**src/rtl/systolic_pkg.sv**
```systemverilog
// Shared definitions for the output-stationary systolic array.
//
// Contents:
//   ctrl_state_t   - sequencer state encoding (IDLE, CLEAR, COMPUTE, DRAIN, DONE)
//   compute_cycles - number of COMPUTE cycles needed for inner dimension k on
//                    an n x n array. Operands are skewed by up to n-1 cycles on
//                    each side, so the last product reaches PE[n-1][n-1] after
//                    k + 2n - 2 cycles. The skew buffers size their depth from
//                    this function too.
package systolic_pkg;

    typedef enum logic [2:0] {
        StIdle    = 3'd0,
        StClear   = 3'd1,
        StCompute = 3'd2,
        StDrain   = 3'd3,
        StDone    = 3'd4
    } ctrl_state_t;

    function automatic int unsigned compute_cycles(input int unsigned k, input int unsigned n);
        return k + 2 * n - 2;
    endfunction

endpackage

```
**src/rtl/tc_counter.sv**
```systemverilog
// Loadable up-counter with clear, enable and terminal-count compare.
//
// Ports:
//   clk, rst_n  - clock, synchronous active-low reset
//   clear       - force count to zero (highest priority after reset)
//   load        - load load_val
//   load_val    - value to load
//   en          - count up by one; saturates at all-ones instead of wrapping
//   last        - terminal value to compare against
//   count       - current count
//   tc          - high while count == last
module tc_counter #(
    parameter int unsigned WIDTH = 8
) (
    input  logic             clk,
    input  logic             rst_n,
    input  logic             clear,
    input  logic             load,
    input  logic [WIDTH-1:0] load_val,
    input  logic             en,
    input  logic [WIDTH-1:0] last,
    output logic [WIDTH-1:0] count,
    output logic             tc
);

    logic [WIDTH-1:0] count_q;

    always_ff @(posedge clk) begin
        if (!rst_n) begin
            count_q <= '0;
        end else if (clear) begin
            count_q <= '0;
        end else if (load) begin
            count_q <= load_val;
        end else if (en && (count_q != {WIDTH{1'b1}})) begin
            count_q <= count_q + WIDTH'(1);
        end
    end

    assign count = count_q;
    assign tc    = (count_q == last);

endmodule

```
**src/rtl/systolic_tile_ctrl.sv**
```systemverilog
// Sequencer for the N x N output-stationary systolic array.
//
// Runs num_tiles output tiles per job. For every tile it clears the
// accumulators (CLEAR, one cycle), feeds the skewed operands for
// k_len + 2N - 2 cycles (COMPUTE), then drains the N result rows over a
// ready/valid port (DRAIN). A final DONE cycle pulses done.
//
// Ports:
//   clk, rst_n   - clock, synchronous active-low reset
//   start        - job request, only looked at in IDLE
//   k_len        - inner dimension, legal range 1..K_MAX, latched on start
//   num_tiles    - tiles per job, must be nonzero, latched on start
//   abort        - cancel the running job (ignored in IDLE and DONE)
//   out_ready    - downstream accepts the presented drain row
//   busy         - any state other than IDLE
//   clear_acc    - accumulator clear, one cycle per tile
//   valid_en     - array enable / operand feed strobe during COMPUTE
//   feed_cnt     - cycle index within COMPUTE
//   tile_idx     - current tile index
//   drain_valid  - drain_row is presented
//   drain_row    - row being drained
//   done         - one-cycle pulse, job finished normally
//   aborted      - one-cycle pulse in the first IDLE cycle after an abort
//   cfg_err      - one-cycle pulse after a rejected start
module systolic_tile_ctrl
    import systolic_pkg::*;
#(
    parameter int unsigned N      = 4,
    parameter int unsigned K_MAX  = 64,
    parameter int unsigned TILE_W = 8
) (
    input  logic                         clk,
    input  logic                         rst_n,
    input  logic                         start,
    input  logic [$clog2(K_MAX+1)-1:0]   k_len,
    input  logic [TILE_W-1:0]            num_tiles,
    input  logic                         abort,
    input  logic                         out_ready,
    output logic                         busy,
    output logic                         clear_acc,
    output logic                         valid_en,
    output logic [$clog2(K_MAX+2*N)-1:0] feed_cnt,
    output logic [TILE_W-1:0]            tile_idx,
    output logic                         drain_valid,
    output logic [$clog2(N)-1:0]         drain_row,
    output logic                         done,
    output logic                         aborted,
    output logic                         cfg_err
);

    localparam int unsigned FW = $clog2(K_MAX + 2 * N);
    localparam int unsigned RW = $clog2(N);

    ctrl_state_t       state_q;
    logic [FW-1:0]     feed_last_q;
    logic [TILE_W-1:0] num_tiles_q;
    logic              aborted_q;
    logic              cfg_err_q;

    logic              cfg_ok;
    logic              abort_act;
    logic              row_hs;
    logic              feed_tc;
    logic              row_tc;
    logic              tile_tc;
    logic              feed_clear;
    logic              feed_en;
    logic              row_clear;
    logic              tile_clear;
    logic              tile_en;
    logic [TILE_W-1:0] tile_last;

    // Legal job: 1 <= k_len <= K_MAX and at least one tile.
    assign cfg_ok = (k_len != '0) && (32'(k_len) <= K_MAX) && (num_tiles != '0);

    // Abort only acts while a tile is in flight; DONE always completes.
    assign abort_act = abort &&
                       ((state_q == StClear) || (state_q == StCompute) || (state_q == StDrain));

    assign row_hs    = (state_q == StDrain) && out_ready;
    assign tile_last = num_tiles_q - TILE_W'(1);

    // Counter controls. Each counter is cleared on the cycle its phase ends so
    // it already reads zero when the phase is next entered.
    always_comb begin
        feed_clear = 1'b1;
        feed_en    = 1'b0;
        row_clear  = 1'b1;
        tile_clear = 1'b0;
        tile_en    = 1'b0;

        if (state_q == StCompute) begin
            feed_en    = 1'b1;
            feed_clear = feed_tc || abort;
        end

        if (state_q == StDrain) begin
            row_clear = abort || (row_hs && row_tc);
        end

        if (state_q == StIdle) begin
            tile_clear = 1'b1;
        end

        if (row_hs && row_tc && !tile_tc && !abort) begin
            tile_en = 1'b1;
        end
    end

    tc_counter #(
        .WIDTH (FW)
    ) u_feed_cnt (
        .clk      (clk),
        .rst_n    (rst_n),
        .clear    (feed_clear),
        .load     (1'b0),
        .load_val ({FW{1'b0}}),
        .en       (feed_en),
        .last     (feed_last_q),
        .count    (feed_cnt),
        .tc       (feed_tc)
    );

    tc_counter #(
        .WIDTH (RW)
    ) u_drain_row (
        .clk      (clk),
        .rst_n    (rst_n),
        .clear    (row_clear),
        .load     (1'b0),
        .load_val ({RW{1'b0}}),
        .en       (row_hs),
        .last     (RW'(N - 1)),
        .count    (drain_row),
        .tc       (row_tc)
    );

    tc_counter #(
        .WIDTH (TILE_W)
    ) u_tile_idx (
        .clk      (clk),
        .rst_n    (rst_n),
        .clear    (tile_clear),
        .load     (1'b0),
        .load_val ({TILE_W{1'b0}}),
        .en       (tile_en),
        .last     (tile_last),
        .count    (tile_idx),
        .tc       (tile_tc)
    );

    // Sequencer state, latched job config and the two pulse flags that are
    // reported in the IDLE cycle following their cause.
    always_ff @(posedge clk) begin
        if (!rst_n) begin
            state_q     <= StIdle;
            feed_last_q <= '0;
            num_tiles_q <= '0;
            aborted_q   <= 1'b0;
            cfg_err_q   <= 1'b0;
        end else begin
            aborted_q <= 1'b0;
            cfg_err_q <= 1'b0;

            case (state_q)
                StIdle: begin
                    if (start) begin
                        if (cfg_ok) begin
                            // Store C-1 so the compare needs no adder.
                            feed_last_q <= FW'(compute_cycles(32'(k_len), N) - 1);
                            num_tiles_q <= num_tiles;
                            state_q     <= StClear;
                        end else begin
                            cfg_err_q <= 1'b1;
                        end
                    end
                end

                StClear: begin
                    if (abort_act) begin
                        state_q   <= StIdle;
                        aborted_q <= 1'b1;
                    end else begin
                        state_q <= StCompute;
                    end
                end

                StCompute: begin
                    if (abort_act) begin
                        state_q   <= StIdle;
                        aborted_q <= 1'b1;
                    end else if (feed_tc) begin
                        state_q <= StDrain;
                    end
                end

                StDrain: begin
                    if (abort_act) begin
                        state_q   <= StIdle;
                        aborted_q <= 1'b1;
                    end else if (row_hs && row_tc) begin
                        state_q <= tile_tc ? StDone : StClear;
                    end
                end

                StDone: begin
                    state_q <= StIdle;
                end

                default: begin
                    state_q <= StIdle;
                end
            endcase
        end
    end

    assign busy        = (state_q != StIdle);
    assign clear_acc   = (state_q == StClear);
    assign valid_en    = (state_q == StCompute);
    assign drain_valid = (state_q == StDrain);
    assign done        = (state_q == StDone);
    assign aborted     = aborted_q;
    assign cfg_err     = cfg_err_q;

endmodule

```
**config.mk**
```make
export PLATFORM = ihp-sg13g2
export DESIGN_NAME = systolic_tile_ctrl
export DESIGN_NICKNAME = d
export VERILOG_FILES = /design/src/rtl/systolic_pkg.sv /design/src/rtl/tc_counter.sv /design/src/rtl/systolic_tile_ctrl.sv
export SDC_FILE = /design/constraint.sdc
export NUM_CORES = 1
export LEC_CHECK = 0
export ABC_AREA = 1
export BUFFER_PORTS_ARGS = -buffer_cell sg13g2_buf_2
export CAP_MARGIN = 30
export CORE_MARGIN = 24
export CORE_UTILIZATION = 55
export CTS_CLUSTER_DIAMETER = 120
export DETAILED_ROUTE_END_ITERATION = 6
export PLACE_DENSITY = 0.85
export SYNTH_ARGS = -nofsm -noshare
export SYNTH_HDL_FRONTEND = slang
export SYNTH_SLANG_ARGS = --single-unit
```
**constraint.sdc**
```tcl
create_clock -name clk -period 2.2 [get_ports clk]
set_input_delay 0.33 -clock clk [delete_from_list [all_inputs] [get_ports clk]]
set_output_delay 0.33 -clock clk [all_outputs]
set_load 0.01 [all_outputs]
```
==> results of run 1 <==
[logic make-up after synthesis]
family / synth area share
AND/OR/NAND/NOR: 0.3028
AO/OA/AOI/OAI: 0.1205
buffers and inverters: 0.07381
flip-flops: 0.4442
XOR/XNOR: 0.05692
other: 0.001779
[critical path, delay by kind of cell (launching register included)]
kind                   cells  cell delay, ns
AOI/OAI and AO/OA          1            0.08
buffers and inverters      1            0.16
and+or+nand+nor            9            0.91
DFF                        1            0.20
[state kept, by name, summed over array words and instances, names as in the netlist]
| name | cells |
|---|---|
| aborted | 1 |
| cfg_err | 1 |
| num_tiles_q | 8 |
| u_feed_cnt.count | 7 |
| u_tile_idx.count | 8 |
| u_drain_row.count | 2 |
| feed_last_q | 7 |
| state_q | 3 |
[stage by stage]
stage                     hold slack (ns)  total power, uW  utilization  setup slack (ns)  area (um^2)
after floorplan                    0.2695             1063            -            0.9135         4342
after global placement             0.2857             1100       0.6615            0.7312         4727
after detailed placement           0.2912             1106       0.6615            0.6368         4727
after CTS                          0.2807             1408       0.6821            0.7276         4873
after global routing               0.2651             1459       0.6821            0.5522         4873
final                              0.2909             1399       0.6821            0.7202         4873
[synth_stat cells]
cell | instances | area (um^2)
sg13g2_nand2_1 | 52 | 377.4
sg13g2_dfrbpq_1 | 37 | 1813
sg13g2_inv_1 | 37 | 201.4
sg13g2_a21oi_1 | 36 | 326.6
sg13g2_nand3_1 | 24 | 217.7
sg13g2_nor2_1 | 21 | 152.4
sg13g2_o21ai_1 | 13 | 117.9
sg13g2_nor3_1 | 12 | 108.9
sg13g2_xnor2_1 | 10 | 145.2
sg13g2_nand2_2 | 6 | 65.32
sg13g2_nor2b_1 | 6 | 54.43
sg13g2_xor2_1 | 6 | 87.09
sg13g2_inv_2 | 5 | 36.29
sg13g2_nor4_1 | 5 | 54.43
sg13g2_nand2b_1 | 4 | 36.29
sg13g2_nor2_2 | 4 | 43.55
sg13g2_a22oi_1 | 3 | 32.55
sg13g2_buf_1 | 3 | 21.77
sg13g2_nor3_2 | 3 | 48.99
sg13g2_buf_2 | 2 | 18.14
sg13g2_or2_1 | 2 | 18.14
sg13g2_a221oi_1 | 1 | 14.52
sg13g2_and3_1 | 1 | 12.70
sg13g2_buf_8 | 1 | 23.59
sg13g2_nand4_1 | 1 | 10.89
sg13g2_nor2b_2 | 1 | 12.70
sg13g2_nor4_2 | 1 | 21.77
sg13g2_tiehi | 1 | 7.258
[worst paths after layout]
check                           cells past startpoint      startpoint  slack, ns                   end
worst min register to register                      2  feed_last_q[1]       0.30        feed_last_q[1]
worst max register to register                     11  num_tiles_q[1]       0.72   u_tile_idx.count[2]
worst max-delay path                               11  num_tiles_q[1]       0.72   u_tile_idx.count[2]
worst min-delay path                                3       out_ready       0.29  u_drain_row.count[0]
[metal layers]
layer,share of wire,wire length [um],GRT usage
Metal2,0.54,4016,0.1483
Metal3,0.44,3268,0.09561
Metal4,0.021,156,0
Metal5,0,0,0
[power by group through the flow]
stage / clock [uW] / combinational [uW] / sequential (uW)
2_1_floorplan: 0 / 103 / 959
3_3_place_gp: 0 / 139 / 961
3_5_place_dp: 0 / 144 / 962
4_1_cts: 312 / 145 / 952
5_1_grt: 342 / 165 / 953
6_report: 302 / 145 / 952
[final cells by class]
cell class,count,area (um^2)
Inverter,42,237.7
Clock buffer,9,130.6
Fill cell,391,2272
Timing Repair Buffer,51,448.2
Tie cell,37,268.5
Clock inverter,3,16.33
Multi-Input combinational cell,212,1960
Sequential cell,37,1813
==> run_results.csv, run 1 <==
group,metric,value,unit
outcome,outcome,"completed",
clock_tree,ctsRootBufferMaster,"sg13g2_buf_4",
global_routing,grt_use_total,0.05948,
global_routing,grt_start_max_net_pins,9,
die,tapcell.inserted,0,
power,switching_share,0.1774,
timing,finClkSkew,0.002919,ns
routing,first_iter_violations,87,
die,die_x,134.1,um
synthesis,synth_warn,1,
routing,drt_first_pass_iters,4,
placed_design,port_buffers,43,
synthesis,synth.avg_cell_area,13.69,um^2
power,net-switching-power,248.2,uW
timing,clock.fmax,675.8,MHz
synthesis,synth_area,4081,um^2
power,p_int,1151,uW
layout,final-instance-count-excl-fill,391,
min_path,hp-class,"input port to flip-flop",
routing,overall_via_count_from_detail_route,2043,
placed_design,gp_congestion,0.5087,
global_routing,grt_pass1_vias,2052,
power,leakagePower,0.1565,uW
power,combinationalPowerShare,0.104,
routing,antenna_left,0,
timing,hold_viol,0,
die,initial_utilization,0.5711,
synthesis,synth.distinct_cells,28,
timing,setup_repair_after_global_routing_missed_its_margin,"false",
clock_tree,clock-sinks,37,
timing,timing.final.crit_share,0.6726,
routing,routed_wirelength,7441,um
die,dieArea,17990,um^2
power,p_seq_frac,0.680,
routing,routed_wire_length_per_instance,19.03,um
routing,route.detailed.drc,0,
worst_setup_path,critical_path_fanouts_max,8,
placed_design,hpwlAfterDp,6124,um
run,max-cap-violations,0,
die,floorplan.rows,22,
timing,setup-tns-final,0,ns
power,power.density,287.1,nW/um^2
synthesis,synth-seq-cells,37,
die,die-height,134.1,um
clock_tree,postCtsHoldBufs,0,
clock_tree,cts_inserted_buffers,9,
layout,drive_above_1_share,0.1841,
timing,setup_viol,0,
clock_tree,cts_resized,0,
global_routing,number_of_antenna_violations_at_the_first_check_in_global_routing,0,
global_routing,grt_first_pass_wirelength,11990,um
power,vdd.ir_drop.worst,4277,uV
timing,worst_slew_margin_rel,0.8839,
layout,num_antenna_cells,0,
worst_setup_path,crit_chain,"nor2_2 -> nand3_1 -> nor2_2 -> nand3_1 -> nand3_1 -> nor2b_2 -> nand2_2 -> buf_1 -> nand2_2 -> nand2_1 -> a21oi_1",
layout,mostFrequentLayoutCell,"sg13g2_nand2_1",
routing,vias_per_cell,5.225,
worst_setup_path,critical_path_arrival,1.58,ns
worst_setup_path,required,2.30,ns
timing,timing_max_transition_violations_final,0,
clock_tree,tritoncts_clock_tree,"done",
clock_tree,cts_max_path_buffers,2,
layout,layout-area-overhead-vs-synth,19.43,%
worst_setup_path,timing.critical_path.slowest_cell_delay,0.20,ns
power,clock_network_fraction_of_total_power,0.216,
global_routing,gr-total-overflow,0,
clock_tree,clock_latency,0.22,ns
worst_setup_path,path_common_cell,"sg13g2_nand3_1",
die,pin_count,44,
layout,layout_common_cells,"52 x sg13g2_nand2_1, 43 x sg13g2_buf_2, 40 x sg13g2_inv_1",
placed_design,dp.cells,379,
layout,nNetsFinal,410,
clock_tree,cts.htree.levels,3,
synthesis,synth_cells,298,
die,core_area,7145,um^2
worst_setup_path,startpoint_type,"flip-flop",
clock_tree,post_cts.repair.setup_buffers,0,
synthesis,synth.yosys.seq_area_share,0.4442,
timing,fin_crit,1.480,ns
worst_setup_path,cp_slowest_cell,"sg13g2_dfrbpq_1",
timing,worst_pin_slew,0.2911,ns
timing,pins_over_their_fanout_limit,0,
worst_setup_path,kind_of_critical_path,"flip-flop to flip-flop",
worst_setup_path,critical_path.endpoint_type,"flip-flop",
clock_tree,clk_pin_slew,0.04,ns
(Power assumes the default switching activity.)
==> inputs of run 2 (changes only) <==
--- a/config.mk
+++ b/config.mk
@@ -9,10 +9,10 @@
 export BUFFER_PORTS_ARGS = -buffer_cell sg13g2_buf_2
 export CAP_MARGIN = 30
 export CORE_MARGIN = 24
-export CORE_UTILIZATION = 55
+export CORE_UTILIZATION = 51
 export CTS_CLUSTER_DIAMETER = 120
 export DETAILED_ROUTE_END_ITERATION = 6
-export PLACE_DENSITY = 0.85
+export PLACE_DENSITY = 0.83
 export SYNTH_ARGS = -nofsm -noshare
 export SYNTH_HDL_FRONTEND = slang
 export SYNTH_SLANG_ARGS = --single-unit
==> constraint.sdc (replaced) <==
create_clock -name clk -period 1.3 [get_ports clk]
set_input_delay 0.195 -clock clk [delete_from_list [all_inputs] [get_ports clk]]
set_output_delay 0.195 -clock clk [all_outputs]
set_load 0.01 [all_outputs]
==> run_results.csv, run 2 (synthesis gave the netlist of run 1 again) <==
group,metric,value,unit
outcome,outcome,"completed",
routing,vias_per_cell,5.049,
layout,drive_above_1_share,0.2015,
placed_design,gp_congestion,0.5175,
die,die_x,137.5,um
die,die-height,137.5,um
global_routing,grt_first_pass_wirelength,12310,um
timing,setup_repair_after_global_routing_missed_its_margin,"true",
routing,drt_first_pass_iters,4,
power,leakagePower,0.1871,uW
run,max-cap-violations,0,
timing,clock.fmax,780.2,MHz
layout,layout.core_utilization,0.6533,
worst_setup_path,required,1.40,ns
clock_tree,postCtsHoldBufs,0,
clock_tree,cts.htree.levels,3,
die,floorplan.rows,23,
routing,routed_wire_length_per_instance,18.49,um
timing,fin_crit,1.282,ns
timing,hold_viol,0,
clock_tree,clock-sinks,37,
clock_tree,cts_inserted_buffers,9,
die,core_area,7762,um^2
layout,nNetsFinal,431,
worst_setup_path,critical_path_arrival,1.38,ns
layout,num_antenna_cells,0,
timing,worst_pin_slew,0.2398,ns
timing,timing_max_transition_violations_final,0,
routing,antenna_left,0,
power,power.density,469.5,nW/um^2
global_routing,grt_pass1_vias,2082,
timing,worst_slew_margin_rel,0.9044,
die,dieArea,18890,um^2
clock_tree,clk_pin_slew,0.04,ns
placed_design,postPlaceCellArea,4848,um^2
routing,first_iter_violations,117,
global_routing,number_of_antenna_violations_at_the_first_check_in_global_routing,0,
clock_tree,cts_max_path_buffers,2,
worst_setup_path,critical_path_fanouts_max,5,
timing,setup_viol,0,
layout,layout_common_cells,"52 x sg13g2_nand2_1, 48 x sg13g2_buf_2, 40 x sg13g2_inv_1",
global_routing,gr-total-overflow,0,
routing,route.detailed.drc,0,
min_path,hp-class,"input port to flip-flop",
worst_setup_path,critical_path.endpoint_type,"flip-flop",
placed_design,hpwlAfterDp,6309,um
layout,mostFrequentLayoutCell,"sg13g2_nand2_1",
layout,layout-area-overhead-vs-synth,24.28,%
routing,routed_wirelength,7617,um
timing,finClkSkew,0.004783,ns
clock_tree,tritoncts_clock_tree,"done",
global_routing,grt_use_total,0.05635,
routing,overall_via_count_from_detail_route,2080,
global_routing,grt_start_max_net_pins,9,
die,initial_utilization,0.5257,
die,tapcell.inserted,0,
layout,finalInstanceArea,5071,um^2
worst_setup_path,kind_of_critical_path,"flip-flop to flip-flop",
timing,timing.hold.ws,0.1685,ns
timing,timing.final.crit_share,0.9859,
placed_design,port_buffers,43,
power,vdd.ir_drop.worst,4644,uV
clock_tree,ctsRootBufferMaster,"sg13g2_buf_4",
die,pin_count,44,
clock_tree,clock_latency,0.22,ns
worst_setup_path,startpoint_type,"flip-flop",
timing,pins_over_their_fanout_limit,0,
[run 2: metrics by stage]
stage / total power [uW] / setup slack, ns / instances / setup TNS [ns]
6_report: 2381 / 0.01835 / 412 / 0
5_1_grt: 2486 / -0.1301 / 412 / -1.119
4_1_cts: 2389 / 0.006451 / 408 / 0
3_5_place_dp: 1876 / -0.08734 / 393 / -0.4751
3_3_place_gp: 1866 / 0.04781 / 392 / 0
2_1_floorplan: 1798 / 0.1152 / 334 / 0
[run 2: critical path, cell delays in order (launching register included)]
cell and delay, ns:
sg13g2_dfrbpq_1 0.19, sg13g2_nor2_2 0.09, sg13g2_nand3_1 0.11, sg13g2_buf_4 0.10, sg13g2_nor2_2 0.06, sg13g2_nand3_1 0.10, sg13g2_nand3_1 0.06, sg13g2_nor2b_2 0.11
sg13g2_nand2_2 0.09, sg13g2_buf_4 0.11, sg13g2_nand3_1 0.04, sg13g2_nand2_1 0.05, sg13g2_nor2_1 0.05
[run 2: where the power goes]
part	switching [uW]	internal (uW)
Combinational	152	107
Clock	254	260
Sequential	16.1	1590
Total	422	1960
[run 2: area by class of cell]
cell class | instances | area (um^2)
inverters | 42 | 237.7
clock buffers | 9 | 130.6
clock inverters | 3 | 16.33
fillers | 420 | 2691
repair buffers | 72 | 638.7
multi-input cells | 212 | 1965
flip-flops and latches | 37 | 1814
tie cells | 37 | 268.5
[run 2: worst paths after layout]
path	startpoint	cells past startpoint	to	slack (ns)
worst max register to register	num_tiles_q[0]	12	u_tile_idx.count[0]	0.02
worst max-delay path	num_tiles_q[0]	12	u_tile_idx.count[0]	0.02
worst min register to register	feed_last_q[1]	2	feed_last_q[1]	0.30
worst min-delay path	out_ready	3	u_drain_row.count[0]	0.17
[run 2: per-layer routing]
| layer | track usage | vias to the layer above | wire, um |
|---|---|---|---|
| Metal2 | 0.1484 | 851 | 4325 |
| Metal1 | - | 1195 | - |
| Metal4 | 0.001203 | 0 | 175 |
| Metal3 | 0.08370 | 34 | 3116 |
| Metal5 | 0 | - | 0 |
[run 2: what timing repair did]
| item | CTS | global route |
|---|---|---|
| gates resized for setup | 0 | 3 |
| pin swaps | 1 | 4 |
| gates cloned | 0 | 0 |
| setup buffers | 3 | 4 |
| endpoints found under the setup margin | 2 | 11 |
==> inputs of run 3 (changes only) <==
--- a/config.mk
+++ b/config.mk
@@ -13,6 +13,7 @@
 export CTS_CLUSTER_DIAMETER = 120
 export DETAILED_ROUTE_END_ITERATION = 6
 export PLACE_DENSITY = 0.83
+export REMOVE_ABC_BUFFERS = 1
 export SYNTH_ARGS = -nofsm -noshare
 export SYNTH_HDL_FRONTEND = slang
 export SYNTH_SLANG_ARGS = --single-unit
==> constraint.sdc (replaced) <==
create_clock -name clk -period 1.3 [get_ports clk]
set_input_delay 0.065 -clock clk [delete_from_list [all_inputs] [get_ports clk]]
set_output_delay 0.065 -clock clk [all_outputs]
set_load 0.01 [all_outputs]
==> run_results.csv, run 3 (synthesis gave the netlist of run 1 again) <==
group,metric,value,unit
clock_tree,postCtsHoldBufs,0,
worst_setup_path,timing.critical_path.slowest_cell_delay,0.19,ns
placed_design,gp_congestion,0.5014,
clock_tree,cts_inserted_buffers,9,
global_routing,grt_pass1_vias,2157,
die,floorplan.rows,23,
worst_setup_path,critical_path_fanouts_max,7,
outcome,outcome,"finished with violations",
timing,timing.hold.ws,0.02944,ns
outcome,failing_checks,"negative setup slack",
worst_setup_path,crit_chain,"nor2_2 -> buf_1 -> nand4_1 -> nand2_1 -> nand2_1 -> xnor2_1 -> nor2_2 -> nand2_2 -> nand2_2 -> nand2_2 -> a21oi_2",
timing,timing_max_transition_violations_final,0,
clock_tree,clk_pin_slew,0.04,ns
worst_setup_path,startpoint_type,"flip-flop",
timing,setup_repair_after_global_routing_missed_its_margin,"true",
worst_setup_path,critical_path.endpoint_type,"flip-flop",
layout,layout_common_cells,"45 x sg13g2_buf_2, 42 x sg13g2_nand2_1, 40 x sg13g2_inv_1",
placed_design,dp.cells,391,
layout,drive_above_1_share,0.2330,
clock_tree,clock_latency,0.22,ns
die,initial_utilization,0.5257,
placed_design,port_buffers,43,
routing,metal2_length,4683,um
die,pin_count,44,
layout,num_antenna_cells,0,
global_routing,grt_start_max_net_pins,9,
die,die_x,137.5,um
clock_tree,cts.htree.levels,3,
routing,routed_wire_length_per_instance,20.21,um
timing,finalWorstSetupSlack,-0.06642,ns
timing,worst_pin_slew,0.3033,ns
die,tapcell.inserted,0,
timing,hold_viol,0,
timing,clock.fmax,731.8,MHz
routing,overall_via_count_from_detail_route,2201,
worst_setup_path,cp_slowest_cell,"sg13g2_dfrbpq_1",
layout,layout.filler_cells,438,
die,core_area,7762,um^2
global_routing,grt_first_pass_wirelength,13270,um
routing,detailroute.wirelength.metal3,3247,um
layout,layout-area-overhead-vs-synth,25.61,%
power,power.density,471.0,nW/um^2
timing,finClkSkew,0.005147,ns
routing,antenna_left,0,
clock_tree,clock-sinks,37,
power,fin_total_pwr,2414,uW
layout,multi_input_combinational_cell_area,2036,um^2
global_routing,gr-total-overflow,0,
timing,fin_crit,1.366,ns
timing,setup_viol,9,
placed_design,post_place_worst_slack,-0.02921,ns
timing,pins_over_their_fanout_limit,0,
clock_tree,ctsRootBufferMaster,"sg13g2_buf_4",
routing,route.detailed.drc,0,
layout,nNetsFinal,431,
routing,vias_per_cell,5.342,
timing,timing.final.crit_share,1.051,
routing,first_iter_violations,151,
global_routing,grt_use_total,0.06084,
worst_setup_path,path_common_cell,"sg13g2_nand2_2",
min_path,hp-class,"input port to flip-flop",
worst_setup_path,required,1.40,ns
die,die-height,137.5,um
timing,worst_slew_margin_rel,0.8790,
run,max-cap-violations,0,
layout,layout.area.seq,1816,um^2
power,leakagePower,0.1816,uW
clock_tree,tritoncts_clock_tree,"done",
worst_setup_path,kind_of_critical_path,"flip-flop to flip-flop",
layout,mostFrequentLayoutCell,"sg13g2_buf_2",
worst_setup_path,critical_path_arrival,1.46,ns
routing,routed_wirelength,8327,um
routing,metal4_wirelength,396,um
power,vdd.ir_drop.worst,6006,uV
global_routing,number_of_antenna_violations_at_the_first_check_in_global_routing,0,
routing,drt_first_pass_iters,4,
clock_tree,cts_max_path_buffers,2,
layout,final-instance-count-excl-fill,412,
die,dieArea,18890,um^2
placed_design,hpwlAfterDp,6612,um
[run 3: metrics by stage]
step,utilization,cell area [um^2],setup TNS (ns)
6_report,0.6604,5126,-0.4149
5_1_grt,0.6604,5126,-1.261
4_1_cts,0.6454,5010,0
3_5_place_dp,0.6211,4821,-0.08389
3_3_place_gp,0.6211,4821,0
2_1_floorplan,-,4278,0
[run 3: critical path, delay by kind of cell (launching register included)]
family                    cells  cell delay [ns]
and+or+nand+nor               8             0.76
DFF                           1             0.19
xor gates and xnor gates      1             0.11
buffers and inverters         1             0.09
AOI/OAI and AO/OA             1             0.07
[run 3: layout make-up]
type,count,area share
inverter,42,0.04637
multi-input combinational,212,0.3972
tie,37,0.05239
sequential,37,0.3543
clock inverter,3,0.003186
timing repair buffer,72,0.1211
clock buffer,9,0.02549
[run 3: power breakdown]
| part | total, uW | internal, uW | switching, uW |
|---|---|---|---|
| registers | 1610 | 1590 | 17.0 |
| clock network | 523 | 260 | 262 |
| logic | 281 | 109 | 172 |
[run 3: path summary, 6_finish.rpt]
path	startpoint	end	slack, ns	cells past startpoint
hold reg to reg	feed_last_q[1]	feed_last_q[1]	0.31	2
setup / recovery	num_tiles_q[0]	u_tile_idx.count[2]	-0.07	11
hold / removal	out_ready	u_drain_row.count[0]	0.03	3
setup reg to reg	num_tiles_q[0]	u_tile_idx.count[2]	-0.07	11
[run 3: timing repair]
action                                  CTS  global route
pin swaps                                 3            11
endpoints found under the setup margin    9            11
setup buffers                             5             4
resized for setup                         2            22
[run 3: routing by layer]
| layer | share of wire | track usage | vias up |
|---|---|---|---|
| Metal1 | - | - | 1188 |
| Metal2 | 0.56 | 0.1693 | 951 |
| Metal3 | 0.39 | 0.08443 | 62 |
| Metal4 | 0.048 | 0 | 0 |
| Metal5 | 0 | 0 | - |
